**src/rtl/mips_pkg.sv**
```systemverilog
// Shared types for the MIPS HI/LO multiply/divide unit.
package mips_pkg;

  typedef enum logic [1:0] {
    MD_MULT  = 2'b00,
    MD_MULTU = 2'b01,
    MD_DIV   = 2'b10,
    MD_DIVU  = 2'b11
  } muldiv_op_t;

  typedef enum logic [1:0] {
    IDLE = 2'b00,
    RUN  = 2'b01,
    FIX  = 2'b10
  } muldiv_state_t;

  function automatic logic op_is_signed(input muldiv_op_t op);
    return (op == MD_MULT) || (op == MD_DIV);
  endfunction

  function automatic logic op_is_div(input muldiv_op_t op);
    return (op == MD_DIV) || (op == MD_DIVU);
  endfunction

endpackage

```
**src/rtl/mips_muldiv_step.sv**
```systemverilog
// One radix-2 iteration on {acc, q}: shift-add for multiply, restoring subtract for divide.
module mips_muldiv_step #(
  parameter int XLEN = 64
) (
  input  logic            is_div_i,
  input  logic [XLEN-1:0] acc_i,
  input  logic [XLEN-1:0] q_i,
  input  logic [XLEN-1:0] m_i,
  output logic [XLEN-1:0] acc_o,
  output logic [XLEN-1:0] q_o
);

  logic [XLEN:0]   sum_s;
  logic [XLEN:0]   sh_s;
  logic [XLEN-1:0] diff_s;
  logic            ge_s;

  // Multiply consumes q from the LSB; divide shifts dividend bits in from the MSB of q.
  always_comb begin
    sum_s  = {1'b0, acc_i} + (q_i[0] ? {1'b0, m_i} : {(XLEN+1){1'b0}});
    sh_s   = {acc_i, q_i[XLEN-1]};
    ge_s   = (sh_s >= {1'b0, m_i});
    diff_s = sh_s[XLEN-1:0] - m_i;
    if (is_div_i) begin
      if (ge_s) begin
        acc_o = diff_s;
        q_o   = {q_i[XLEN-2:0], 1'b1};
      end else begin
        acc_o = sh_s[XLEN-1:0];
        q_o   = {q_i[XLEN-2:0], 1'b0};
      end
    end else begin
      acc_o = sum_s[XLEN:1];
      q_o   = {sum_s[0], q_i[XLEN-1:1]};
    end
  end

endmodule

```
**src/rtl/mips_muldiv_unit.sv**
```systemverilog
// Iterative HI/LO multiply/divide unit: operand latch, XLEN-step iteration, sign fixup,
// and the architectural HI/LO registers including MTHI/MTLO writes.
module mips_muldiv_unit
  import mips_pkg::*;
#(
  parameter int XLEN = 64
) (
  input  logic            clk,
  input  logic            reset,
  input  logic            req_valid,
  output logic            req_ready,
  input  logic [1:0]      req_op,
  input  logic [XLEN-1:0] req_a,
  input  logic [XLEN-1:0] req_b,
  input  logic            cancel,
  input  logic            hi_we,
  input  logic            lo_we,
  input  logic [XLEN-1:0] wr_data,
  output logic [XLEN-1:0] hi,
  output logic [XLEN-1:0] lo,
  output logic            busy,
  output logic            done,
  output logic            div_by_zero
);

  localparam int CNT_W = $clog2(XLEN) + 1;
  localparam logic [CNT_W-1:0] CNT_LAST = CNT_W'(XLEN - 1);

  muldiv_state_t   state_q, state_d;
  logic [CNT_W-1:0] cnt_q, cnt_d;
  logic [XLEN-1:0] acc_q, acc_d;
  logic [XLEN-1:0] qr_q, qr_d;
  logic [XLEN-1:0] m_q, m_d;
  logic [XLEN-1:0] a_q, a_d;
  logic            is_div_q, is_div_d;
  logic            neg_p_q, neg_p_d;
  logic            neg_r_q, neg_r_d;
  logic            dz_q, dz_d;
  logic            dbz_q, dbz_d;
  logic [XLEN-1:0] hi_q, hi_d;
  logic [XLEN-1:0] lo_q, lo_d;

  muldiv_op_t      op_s;
  logic            a_neg_s, b_neg_s;
  logic [XLEN-1:0] a_mag_s, b_mag_s;
  logic [XLEN-1:0] step_acc_s, step_q_s;
  logic [2*XLEN-1:0] prod_s, prod_neg_s;
  logic [XLEN-1:0] quot_neg_s, rem_neg_s;
  logic            done_s;

  mips_muldiv_step #(.XLEN(XLEN)) u_step (
    .is_div_i (is_div_q),
    .acc_i    (acc_q),
    .q_i      (qr_q),
    .m_i      (m_q),
    .acc_o    (step_acc_s),
    .q_o      (step_q_s)
  );

  // Operand magnitudes and final negations; MIN's magnitude is correct as an unsigned value.
  always_comb begin
    op_s       = muldiv_op_t'(req_op);
    a_neg_s    = op_is_signed(op_s) & req_a[XLEN-1];
    b_neg_s    = op_is_signed(op_s) & req_b[XLEN-1];
    a_mag_s    = a_neg_s ? ({XLEN{1'b0}} - req_a) : req_a;
    b_mag_s    = b_neg_s ? ({XLEN{1'b0}} - req_b) : req_b;
    prod_s     = {acc_q, qr_q};
    prod_neg_s = {(2*XLEN){1'b0}} - prod_s;
    quot_neg_s = {XLEN{1'b0}} - qr_q;
    rem_neg_s  = {XLEN{1'b0}} - acc_q;
  end

  // Next-state, datapath loads and HI/LO update.
  always_comb begin
    state_d  = state_q;
    cnt_d    = cnt_q;
    acc_d    = acc_q;
    qr_d     = qr_q;
    m_d      = m_q;
    a_d      = a_q;
    is_div_d = is_div_q;
    neg_p_d  = neg_p_q;
    neg_r_d  = neg_r_q;
    dz_d     = dz_q;
    dbz_d    = dbz_q;
    hi_d     = hi_q;
    lo_d     = lo_q;
    done_s   = 1'b0;
    case (state_q)
      IDLE: begin
        if (hi_we) hi_d = wr_data;
        else       hi_d = hi_q;
        if (lo_we) lo_d = wr_data;
        else       lo_d = lo_q;
        if (req_valid) begin
          state_d  = RUN;
          cnt_d    = {CNT_W{1'b0}};
          acc_d    = {XLEN{1'b0}};
          is_div_d = op_is_div(op_s);
          m_d      = op_is_div(op_s) ? b_mag_s : a_mag_s;
          qr_d     = op_is_div(op_s) ? a_mag_s : b_mag_s;
          a_d      = req_a;
          neg_p_d  = a_neg_s ^ b_neg_s;
          neg_r_d  = a_neg_s;
          dz_d     = (req_b == {XLEN{1'b0}});
          dbz_d    = 1'b0;
        end else begin
          state_d = IDLE;
        end
      end
      RUN: begin
        if (cancel) begin
          state_d = IDLE;
        end else begin
          acc_d = step_acc_s;
          qr_d  = step_q_s;
          cnt_d = cnt_q + CNT_W'(1);
          if (cnt_q == CNT_LAST) state_d = FIX;
          else                   state_d = RUN;
        end
      end
      FIX: begin
        state_d = IDLE;
        if (cancel) begin
          done_s = 1'b0;
        end else begin
          done_s = 1'b1;
          dbz_d  = is_div_q & dz_q;
          if (is_div_q && dz_q) begin
            hi_d = a_q;
            lo_d = {XLEN{1'b1}};
          end else if (is_div_q) begin
            lo_d = neg_p_q ? quot_neg_s : qr_q;
            hi_d = neg_r_q ? rem_neg_s : acc_q;
          end else begin
            {hi_d, lo_d} = neg_p_q ? prod_neg_s : prod_s;
          end
        end
      end
      default: begin
        state_d = IDLE;
      end
    endcase
  end

  // State and datapath registers with synchronous reset.
  always_ff @(posedge clk) begin
    if (reset) begin
      state_q  <= IDLE;
      cnt_q    <= {CNT_W{1'b0}};
      acc_q    <= {XLEN{1'b0}};
      qr_q     <= {XLEN{1'b0}};
      m_q      <= {XLEN{1'b0}};
      a_q      <= {XLEN{1'b0}};
      is_div_q <= 1'b0;
      neg_p_q  <= 1'b0;
      neg_r_q  <= 1'b0;
      dz_q     <= 1'b0;
      dbz_q    <= 1'b0;
      hi_q     <= {XLEN{1'b0}};
      lo_q     <= {XLEN{1'b0}};
    end else begin
      state_q  <= state_d;
      cnt_q    <= cnt_d;
      acc_q    <= acc_d;
      qr_q     <= qr_d;
      m_q      <= m_d;
      a_q      <= a_d;
      is_div_q <= is_div_d;
      neg_p_q  <= neg_p_d;
      neg_r_q  <= neg_r_d;
      dz_q     <= dz_d;
      dbz_q    <= dbz_d;
      hi_q     <= hi_d;
      lo_q     <= lo_d;
    end
  end

  assign req_ready   = (state_q == IDLE);
  assign busy        = (state_q != IDLE);
  assign hi          = hi_q;
  assign lo          = lo_q;
  assign done        = done_s;
  // The flag must already be visible in the done cycle, before dbz_q loads.
  assign div_by_zero = dbz_q | (done_s & is_div_q & dz_q);

endmodule

```
**config.mk**
```make
export PLATFORM = ihp-sg13g2
export DESIGN_NAME = mips_muldiv_unit
export DESIGN_NICKNAME = d
export VERILOG_FILES = /design/src/rtl/mips_pkg.sv /design/src/rtl/mips_muldiv_step.sv /design/src/rtl/mips_muldiv_unit.sv
export SDC_FILE = /design/constraint.sdc
export NUM_CORES = 2
export LEC_CHECK = 0
export BUFFER_PORTS_ARGS = -buffer_cell sg13g2_buf_2
export CAP_MARGIN = 40
export CELL_PAD_IN_SITES_DETAIL_PLACEMENT = 1
export CELL_PAD_IN_SITES_GLOBAL_PLACEMENT = 2
export CORE_MARGIN = 24
export CORE_UTILIZATION = 38
export CTS_CLUSTER_DIAMETER = 100
export DETAILED_ROUTE_END_ITERATION = 8
export PLACE_DENSITY = 0.8
export SYNTH_ARGS = -nofsm -noshare
export SYNTH_HDL_FRONTEND = slang
export SYNTH_SLANG_ARGS = --single-unit
```
**constraint.sdc**
```tcl
create_clock -name clk -period 3.9 [get_ports clk]
set_input_delay 0.585 -clock clk [delete_from_list [all_inputs] [get_ports clk]]
set_output_delay 0.585 -clock clk [all_outputs]
set_load 0.02 [all_outputs]
```
==> impl_metrics.env <==
export IMPL_totalWireLength_um=253000
export IMPL_hold_depth=2
export IMPL_fillers=13500
export IMPL_grt_pass1_wl_um=356000
export IMPL_crit_arrival_ns=3.94
export IMPL_drt_iter0_drc=3076
export IMPL_fin_crit_sh=0.963
export IMPL_worst_pin_slew_ns=0.788
export IMPL_cts_buffers=65
export IMPL_grt_max_degree=9
export IMPL_dpl_worst_slack_ns=-0.0599
export IMPL_syn_to_final_growth_pct=13.2
export IMPL_antenna_found_initial=4
export IMPL_synth_cells=5655
export IMPL_hold_ws_ns=0.289
export IMPL_crit_fanout=8
export IMPL_io_buffers=331
export IMPL_num_nets_final=6638
export IMPL_taps=0
export IMPL_slew_viol_final=0
export IMPL_synth_top_cell_by_area="dfrbpq_1"
export IMPL_cts_tree="built"
export IMPL_die_area_um2=224000
export IMPL_synth_area_top_cells="dfrbpq_1 (28%), a21oi_1 (8.5%), o21ai_1 (7.6%), xnor2_1 (7.4%), buf_1 (7.4%)"
export IMPL_yosysUniqueCellTypes=36
export IMPL_fp_dieH_um=473
export IMPL_clk_latency_ns=0.32
export IMPL_insertedDiodeCount=0
export IMPL_leakagePower_nw=5960
export IMPL_via_count=41900
export IMPL_final_cell_area_um2=77700
export IMPL_holdBufCountCts=0
export IMPL_yosysTopAreaCellShare=0.284
export IMPL_clock_sinks=398
export IMPL_multi_input_area_um2=42500
export IMPL_critPathMaxStageDelay_ns=0.31
export IMPL_num_io_pins=332
export IMPL_avgSynthCellArea_um2=12.1
export IMPL_ant_nets=0
export IMPL_route_detailed_drc=0
export IMPL_ys_seq_area_frac=0.284
export IMPL_grt_overflow_total=0
export IMPL_place_gp_congestion=0.573
export IMPL_setup_violations=0
export IMPL_placedCellCount=6363
export IMPL_clk_pin_slew_ns=0.03
export IMPL_drv_fanout=0
export IMPL_critical_path_required_ns=4.09
export IMPL_fin_tns_setup_ns=0
export IMPL_layout_setup_ws_ns=0.146
export IMPL_maxSlewHeadroom=0.686
export IMPL_skew_ns=0.0179
export IMPL_startpoint_type="register"
export IMPL_ys_seq_elements=398
export IMPL_cap_viol_max_count=0
export IMPL_detailed_place_hpwl_um=216000
export IMPL_grt_use_total=0.142
export IMPL_synth_common_cells="buf_1 (698), nand2_1 (658), a21oi_1 (639)"
export IMPL_peakVddDrop_uv=10400
export IMPL_drive_gt1_frac=0.0736
export IMPL_grt_setup_unrepaired="yes"
export IMPL_ys_flop_type="dfrbpq_1"
export IMPL_synth_warnings=1
export IMPL_synth_most_common_cell="buf_1"
export IMPL_die_x_um=473
export IMPL_fin_crit_ns=3.75
export IMPL_end_kind="register"
export IMPL_synth_area_um2=68600
export IMPL_power_density_nw_per_um2=160
export IMPL_ff_latch_area_um2=19500
export IMPL_hold_viol=0
export IMPL_worstPathCellList="buf_1 > or2_1 > nor4_1 > nor2b_1 > nand2b_1 > nand2b_1 > nor4_1 > nand2_1 > or3_1 > nor2_1 > nand2_1 > nor4_1 > o21ai_1 > xnor2_1 > a21oi_1 > nor2_1 > nor3_1 > a21oi_1 > nor2_1"
export IMPL_rows=111
export IMPL_core_area_um2=178000
export IMPL_r2r_cells=19
export IMPL_stdcell_count=6454
export IMPL_placed_area_um2=74300
export IMPL_fmax_ghz=0.266
export IMPL_wl_per_cell_um=39.2
export IMPL_hp_class="reg -> reg"
export IMPL_drt_pass1_iterations=5
export IMPL_path_class="reg -> reg"
export IMPL_cts_buffer_depth=3
export IMPL_critical_path_slowest_cell="nor4_1"
export IMPL_grt_pass1_vias=42400
export IMPL_status="finished clean"
export IMPL_cts_root_buf="buf_16"
export IMPL_start_util=0.385
export IMPL_htreeDepth=3
export IMPL_viasPerCell=6.50
==> final timing paths <==
check,from,slack [ns],to
hold reg to reg,m_q[51]$_SDFFE_PP0P_,0.29,m_q[51]$_SDFFE_PP0P_
setup / recovery,acc_q[7]$_SDFFE_PP0P_,0.15,hi[57]$_SDFFE_PP0P_
setup reg to reg,acc_q[7]$_SDFFE_PP0P_,0.15,hi[57]$_SDFFE_PP0P_
hold / removal,m_q[51]$_SDFFE_PP0P_,0.29,m_q[51]$_SDFFE_PP0P_
==> worst max-delay path: cells and delay by family (launching register included) <==
kind            cells  cell delay [ns]
xor+xnor            1             0.16
compound gates      3             0.36
flops               1             0.25
simple gates       14             2.63
buf+inv             1             0.24
==> per-stage QoR <==
stage | power (mW) | util
detailed placement | 8.34 | 0.417
floorplan | 7.45 | -
global placement | 8.32 | 0.417
CTS | 12.4 | 0.435
finish | 12.4 | 0.436
global route | 12.8 | 0.436
==> flip-flops by register name (all words and copies together), names as in the netlist <==
register,count
lo,64
is_div_q,1
cnt_q,7
dbz_q,1
state_q,2
dz_q,1
acc_q,64
a_q,64
qr_q,64
hi,64
neg_r_q,1
m_q,64
neg_p_q,1
==> report_power, final <==
| group | internal (mW) | total (mW) | switching (mW) |
|---|---|---|---|
| logic | 0.807 | 2.33 | 1.53 |
| clock network | 2.56 | 4.05 | 1.49 |
| registers | 5.83 | 6.03 | 0.198 |
| total | 9.19 | 12.4 | 3.21 |
==> final cells by class <==
| type | count | share of cell area |
|---|---|---|
| clock buffers | 70 | 0.0398 |
| clock inverters | 13 | 0.00138 |
| inverters | 174 | 0.0122 |
| multi-input cells | 4331 | 0.548 |
| flip-flops and latches | 398 | 0.251 |
| tie cells | 398 | 0.0372 |
| repair buffers | 1070 | 0.111 |
==> layout by cell type, fill, tap and decap left out, types with 6 or more instances in the layout <==
| master | synthesis | layout |
|---|---|---|
| nor3_1 | 142 | 141 |
| nor4_1 | 65 | 64 |
| tiehi | 1 | 398 |
| buf_2 | 39 | 356 |
| or2_1 | 64 | 64 |
| nor2_1 | 615 | 615 |
| buf_1 | 698 | 697 |
| nand3_1 | 117 | 117 |
| or4_1 | 16 | 16 |
| and3_1 | 17 | 17 |
| xnor2_1 | 351 | 351 |
| o21ai_1 | 576 | 576 |
| nor4_2 | 8 | 9 |
| mux2_1 | 79 | 79 |
| inv_1 | 174 | 179 |
| a22oi_1 | 103 | 103 |
| inv_4 | 0 | 6 |
| dfrbpq_1 | 398 | 398 |
| a221oi_1 | 111 | 111 |
| a21oi_1 | 639 | 637 |
| nand4_1 | 46 | 46 |
| nand2_1 | 658 | 656 |
| and2_1 | 116 | 116 |
| buf_4 | 10 | 13 |
| buf_16 | 0 | 67 |
| nor2b_1 | 147 | 146 |
| xor2_1 | 199 | 199 |
| nand3b_1 | 15 | 15 |
| buf_8 | 4 | 7 |
| and4_1 | 15 | 15 |
| a21o_1 | 89 | 89 |
| or3_1 | 15 | 15 |
| nand2b_1 | 119 | 119 |
==> metal layers <==
layer,wire length [µm],track usage,up-vias
Metal5,429,0.000242,-
Metal4,12300,0.00484,31
Metal2,123000,0.334,20300
Metal3,117000,0.239,1302
Metal1,-,-,20300
==> cells by family after synthesis <==
kind of cell | Yosys count | share of synthesized area
other | 1 | 0.000106
multiplexers | 79 | 0.0209
buffers and inverters | 925 | 0.0963
AO/OA/AOI/OAI | 1521 | 0.218
XOR/XNOR | 550 | 0.116
AND/OR/NAND/NOR | 2181 | 0.265
flip-flops | 398 | 0.284
==> repair_timing <==
item | in CTS | in global routing
setup buffers | 0 | 8
gates resized for setup | 0 | 9
setup endpoints to repair | 0 | 53
(Power assumes the default switching activity.)
